File: config.mk
export PLATFORM = asap7
export DESIGN_NAME = regfile_wr_arbiter
export DESIGN_NICKNAME = d
export VERILOG_FILES = /design/src/rtl/regfile_wr_arbiter.sv
export SDC_FILE = /design/constraint.sdc
export NUM_CORES = 1
export LEC_CHECK = 0
export ABC_AREA = 1
export BUFFER_PORTS_ARGS = -buffer_cell BUFx2_ASAP7_75t_R
export CORE_MARGIN = 1
export CORE_UTILIZATION = 50
export CORNER = BC
export CTS_BUF_LIST = BUFx4_ASAP7_75t_R BUFx8_ASAP7_75t_R BUFx16f_ASAP7_75t_R
export CTS_CLUSTER_SIZE = 20
export DETAILED_ROUTE_END_ITERATION = 7
export GPL_TIMING_DRIVEN = 0
export PLACE_DENSITY_LB_ADDON = 0.12
export SYNTH_ARGS = -nofsm -noshare
export SYNTH_HDL_FRONTEND = slang
export SYNTH_SLANG_ARGS = --single-unit
File: constraint.sdc
# times in ps, capacitances in fF
create_clock -name clk -period 630 [get_ports clk]
set_clock_uncertainty 10 [all_clocks]
set_input_delay 126 -clock clk [delete_from_list [all_inputs] [get_ports clk]]
set_output_delay 126 -clock clk [all_outputs]
set_load 3 [all_outputs]
File: src/rtl/regfile_wr_arbiter.sv
// Purpose: share the regfile write port; pipeline writeback wins, LU results queue (guard: REGFILE_ARB_STARVE_GUARD_EN).
// Latency: wb request -> rf_we next cycle; LU accept -> rf_we two cycles later at the earliest.
// Backpressure: wb never held except one-cycle wb_stall from the guard; LU held off by lu_ready when FIFO full.
module regfile_wr_arbiter #(
  parameter int unsigned DEPTH      = 4,
  parameter int unsigned STARVE_MAX = 8
) (
  input  logic        clk,
  input  logic        rst,
  input  logic        wb_we,
  input  logic [4:0]  wb_addr,
  input  logic [31:0] wb_data,
  input  logic        lu_valid,
  output logic        lu_ready,
  input  logic [4:0]  lu_addr,
  input  logic [31:0] lu_data,
  output logic        rf_we,
  output logic [4:0]  rf_addr,
  output logic [31:0] rf_data,
  input  logic [4:0]  rd_addr1,
  input  logic [4:0]  rd_addr2,
  output logic        haz1,
  output logic        haz2,
  output logic        wb_stall,
  output logic        proto_err
);

  localparam int unsigned PW = (DEPTH > 1) ? $clog2(DEPTH) : 1;
  localparam int unsigned CW = PW + 1;
  localparam logic [CW-1:0] FULL_CNT = CW'(DEPTH);

  // Ring-buffer pointers wrap for free, so DEPTH has to be a power of two.
  if (DEPTH < 2 || (DEPTH & (DEPTH - 1)) != 0 || STARVE_MAX < 1 || STARVE_MAX > 255) begin : g_bad_cfg
    $error("regfile_wr_arbiter: DEPTH must be a power of two >= 2, STARVE_MAX in 1..255");
  end

  typedef struct packed {
    logic [4:0]  addr;
    logic [31:0] data;
  } wr_req_t;

  wr_req_t       ent_q [DEPTH];
  wr_req_t       ent_d [DEPTH];
  logic [PW-1:0] ent_off [DEPTH];
  logic [DEPTH-1:0] ent_vld;

  logic [PW-1:0] wr_ptr_q, wr_ptr_d;
  logic [PW-1:0] rd_ptr_q, rd_ptr_d;
  logic [CW-1:0] count_q, count_d;

  logic          rf_we_q, rf_we_d;
  logic [4:0]    rf_addr_q, rf_addr_d;
  logic [31:0]   rf_data_q, rf_data_d;

  logic          wb_req;
  logic          fifo_empty;
  logic          lu_fire;
  logic          enq;
  logic          deq;

  // A write to x0 is architecturally a no-op, so it never claims the port.
  assign wb_req     = wb_we & (wb_addr != 5'd0);
  assign fifo_empty = (count_q == '0);

  // Port arbitration: pipeline first, then FIFO head; an idle port keeps the last address/data.
  always_comb begin
    rf_we_d   = 1'b0;
    rf_addr_d = rf_addr_q;
    rf_data_d = rf_data_q;
    deq       = 1'b0;
    if (wb_req) begin
      rf_we_d   = 1'b1;
      rf_addr_d = wb_addr;
      rf_data_d = wb_data;
    end else if (!fifo_empty) begin
      rf_we_d   = 1'b1;
      rf_addr_d = ent_q[rd_ptr_q].addr;
      rf_data_d = ent_q[rd_ptr_q].data;
      deq       = 1'b1;
    end
  end

  // FIFO push/pop bookkeeping; ready comes only from registered count, no full-and-pop pass-through.
  always_comb begin
    lu_ready = ~rst & (count_q != FULL_CNT);
    lu_fire  = lu_valid & lu_ready;
    // x0 results are accepted to free the unit but dropped here.
    enq      = lu_fire & (lu_addr != 5'd0);
    ent_d    = ent_q;
    wr_ptr_d = wr_ptr_q;
    rd_ptr_d = rd_ptr_q;
    count_d  = count_q;
    if (enq) begin
      ent_d[wr_ptr_q] = '{addr: lu_addr, data: lu_data};
      wr_ptr_d        = wr_ptr_q + PW'(1);
    end
    if (deq) begin
      rd_ptr_d = rd_ptr_q + PW'(1);
    end
    if (enq && !deq) begin
      count_d = count_q + CW'(1);
    end else if (!enq && deq) begin
      count_d = count_q - CW'(1);
    end
  end

  // Entry i is live when its distance from the head is below the occupancy.
  always_comb begin
    ent_off = '{default: '0};
    ent_vld = '0;
    for (int i = 0; i < int'(DEPTH); i++) begin
      ent_off[i] = PW'(i) - rd_ptr_q;
      ent_vld[i] = ({1'b0, ent_off[i]} < count_q);
    end
  end

  // Hazards see registered contents only: same-cycle pushes are invisible, the head being popped still counts.
  always_comb begin
    haz1 = 1'b0;
    haz2 = 1'b0;
    for (int i = 0; i < int'(DEPTH); i++) begin
      if (ent_vld[i] && (rd_addr1 != 5'd0) && (ent_q[i].addr == rd_addr1)) begin
        haz1 = 1'b1;
      end
      if (ent_vld[i] && (rd_addr2 != 5'd0) && (ent_q[i].addr == rd_addr2)) begin
        haz2 = 1'b1;
      end
    end
  end

  // Control state; reset drops every pending entry by zeroing the occupancy.
  always_ff @(posedge clk) begin
    if (rst) begin
      rf_we_q   <= 1'b0;
      rf_addr_q <= '0;
      rf_data_q <= '0;
      wr_ptr_q  <= '0;
      rd_ptr_q  <= '0;
      count_q   <= '0;
    end else begin
      rf_we_q   <= rf_we_d;
      rf_addr_q <= rf_addr_d;
      rf_data_q <= rf_data_d;
      wr_ptr_q  <= wr_ptr_d;
      rd_ptr_q  <= rd_ptr_d;
      count_q   <= count_d;
    end
  end

  // Entry storage needs no reset: nothing reads an entry outside the live window.
  always_ff @(posedge clk) begin
    ent_q <= ent_d;
  end

  assign rf_we   = rf_we_q;
  assign rf_addr = rf_addr_q;
  assign rf_data = rf_data_q;

`ifdef REGFILE_ARB_STARVE_GUARD_EN
  localparam logic [7:0] STARVE_LIM = 8'(STARVE_MAX);

  logic [7:0] starve_q, starve_d;
  logic       wb_stall_q, wb_stall_d;
  logic       proto_err_q, proto_err_d;

  // Count cycles the pipeline beats a waiting head; a pop, an empty FIFO or the guard cycle restart it.
  always_comb begin
    starve_d = starve_q;
    if (wb_stall_q || deq || fifo_empty) begin
      starve_d = 8'd0;
    end else if (starve_q != STARVE_LIM) begin
      starve_d = starve_q + 8'd1;
    end
    // The counter clears in the stall cycle, so this fires for exactly one cycle.
    wb_stall_d  = (starve_d == STARVE_LIM);
    proto_err_d = proto_err_q | (wb_stall_q & wb_we);
  end

  // Guard state; proto_err is sticky until reset.
  always_ff @(posedge clk) begin
    if (rst) begin
      starve_q    <= 8'd0;
      wb_stall_q  <= 1'b0;
      proto_err_q <= 1'b0;
    end else begin
      starve_q    <= starve_d;
      wb_stall_q  <= wb_stall_d;
      proto_err_q <= proto_err_d;
    end
  end

  assign wb_stall  = wb_stall_q;
  assign proto_err = proto_err_q;
`else
  // Without the guard the FIFO only drains in cycles the pipeline leaves free.
  assign wb_stall  = 1'b0;
  assign proto_err = 1'b0;
`endif

endmodule

==> metrics.yaml <==
powerDensity_nw_per_um2: 15100
hold_class: "reg2reg"
critPathCapture: "haz1"
period_share_pct: 66.2
nets: 1321
gp_congestion: 0.575
htreeDepth: 4
rr_startpoint: "count_q[1]"
clk_latency_ps: 80
end_kind: "output pin"
die_h_um: 18.7
dieArea_sq_um: 351
vias_per_cell: 7.46
path_clk_slew_ps: 13
yosys.area.top_type: "DFFHQNx1"
maxCapViolCount: 0
slew_headroom_pct: 74.7
synthXorXnorAreaFrac_pct: 4.23
die_w_um: 18.7
p_leak_uw: 0.0986
start_util_pct: 51.0
placed_area_sq_um: 153
synth_seq_cells: 193
drt-initial-drc-count: 199
postCtsHoldBufs: 0
fillCellCount: 1548
setup_viol: 0
portBuffers: 123
grt_max_degree: 20
grt_pass1_vias: 9116
layout-drive-gt1-share_pct: 25.5
yosysSeqAreaShare_pct: 40.1
rows: 61
drc_errors: 0
gr-usage-all-layers_pct: 11.9
fin_setup_tns_ps: 0
grt_first_pass_wirelength_um: 5120
critical_path_class: "reg2out"
synth_compound_area_share_pct: 27.8
synth_comb_area_leader: "compound AO/OA/AOI/OAI gates"
wl_per_cell_um: 2.53
syn_area_per_cell_sq_um: 0.129
io_pins: 131
max-vdd-ir-drop_mv: 6.18
worst_slew_pin_slew_ps: 80.9
numClockSinks: 193
final_util_pct: 58.6
cts_buffers: 17
required_ps: 494
coreArea_sq_um: 275
first_pass_iters: 4
ant_nets: 0
synth.top_cell.area_share_pct: 40.1
fin_crit_ps: 417
diodes: 0
final_area_sq_um: 161
reg2reg_depth: 9
synth-adder-area-share_pct: 0
vias: 10200
r2r_end: "ent_q[28]"
ys.flop_type: "DFFHQNx1"
ys_async_sr_fraction_pct: 0
regToRegSetupSlack_ps: 386
drt-total-wl_um: 3470
grt-ovfl-total: 0
yosys_warnings: 1
cts_resized: 0
max_freq_ghz: 2.40
syn-cell-area_sq_um: 140
crit_path_start_kind: "flip-flop"
seq_area_sq_um: 56.3
synthCells: 1090
cts_tree: "built"
synth-simple-area-share_pct: 20.1
crit_path_start: "rd_ptr_q[0]"
hold_viol: 0
hpwl_um: 2500
multi_input_area_sq_um: 73.1
outcome: "finished, final reports clean"
area_delta_synth_final_pct: 14.8
cp.arrival_ps: 281
crit_fanout: 10
cts_setup_buffers: 0
slew_violations: 0
ys_types: 31
cts-root-buf: "BUFx4"
clockBufferDepth: 2
rsz0062_at_grt: "false"
synthTopCellsByArea: "DFFHQNx1, AO21x1, NOR2x1, AOI21x1, NAND2x1"
[worst max-delay path, cell delays in order (launching register included)]
cell and delay (ps):
DFFHQNx1 35, BUFx2 22, INVx1 22, BUFx2 30, OA21x2 21, INVx1 7, OAI21x1 13, NOR3x1 14
OAI21x1 11, NAND2x1 7, BUFx2 17
[logic make-up (layout without fill, tap and decap cells)]
kind of cell | after synthesis | after routing
XOR/XNOR | 37 | 37
buffers and inverters | 144 | 299
flip-flops | 193 | 193
AND/OR/NAND/NOR | 311 | 311
other | 1 | 2
AO/OA/AOI/OAI | 404 | 404
[metrics by stage]
step | hold slack [ps] | worst slack, ps | cells | power (uW)
2_1_floorplan | 34.1 | 259 | 1091 | 1770
3_3_place_gp | 35.2 | 241 | 1336 | 1940
5_1_grt | 36.8 | 201 | 1368 | 2500
3_5_place_dp | 35.4 | 240 | 1336 | 1950
4_1_cts | 35.9 | 212 | 1368 | 2430
6_report | 35.5 | 213 | 1368 | 2430
[power breakdown]
part	total, uW	switching [uW]	leakage (uW)	internal (uW)
sequential	951	152	0.0290	799
clock	496	223	0.00676	272
combinational	987	496	0.0629	491
total	2430	871	0.0986	1560
[Yosys cell counts (8+ instances only)]
library cell / instances
INVx1: 55
BUFx2: 63
XNOR2x2: 16
AO32x1: 13
AO21x2: 20
NOR2x1: 181
DFFHQNx1: 193
AND3x1: 32
NAND2x1: 73
AO21x1: 273
BUFx3: 8
BUFx6f: 10
AOI21x1: 79
XOR2x2: 21
[worst min-delay path by stage]
stage / startpoint / depth (start not counted) / slack [ps] / end
floorplan: rf_data[0] / 2 / 34 / rf_data[0]
CTS: rf_data[21] / 2 / 36 / rf_data[21]
global route: rf_data[13] / 2 / 37 / rf_data[13]
finish: rf_addr[0] / 3 / 35 / rf_addr[0]
detailed placement: rf_data[21] / 2 / 35 / rf_data[21]
global placement: rf_data[21] / 2 / 35 / rf_data[21]
[cell type report]
class                   instances  area share, %
plain buffers                  87           5.17
clock buffers                  18           3.32
clock inverters                14           1.76
inverters                      57           1.57
multi-input cells             752           45.4
flip-flops and latches        193           35.0
well taps                     122           2.21
tie cells                       2         0.0543
repair buffers                123           5.57
[cells in the final DEF, fill, tap and decap left out, drive strengths merged, types with 4 or more instances in the layout]
master and count:
OA21 5, XNOR2 16, INV 65, NAND2 76, AOI22 6, XOR2 21, NOR2 184, BUF 228
AND2 4, AO32 13, AO21 293, CKINVDC 6, AOI21 79, AND3 32, DFFHQN 193, OAI21 7
[metal layers]
layer	vias up	global-route usage [%]	wire length, um
M1	3911	-	-
M2	5585	31.8	1500
M3	638	21.7	1500
M4	74	2.77	389
M5	0	2.29	75
M6	0	0	0
M7	-	0	0
[state kept, by name (all words and copies together), names as in the netlist]
register / count
rf_we: 1
ent_q: 148
rf_data: 32
wr_ptr_q: 2
rf_addr: 5
count_q: 3
rd_ptr_q: 2
No activity file was read; power rests on OpenSTA's default activity.
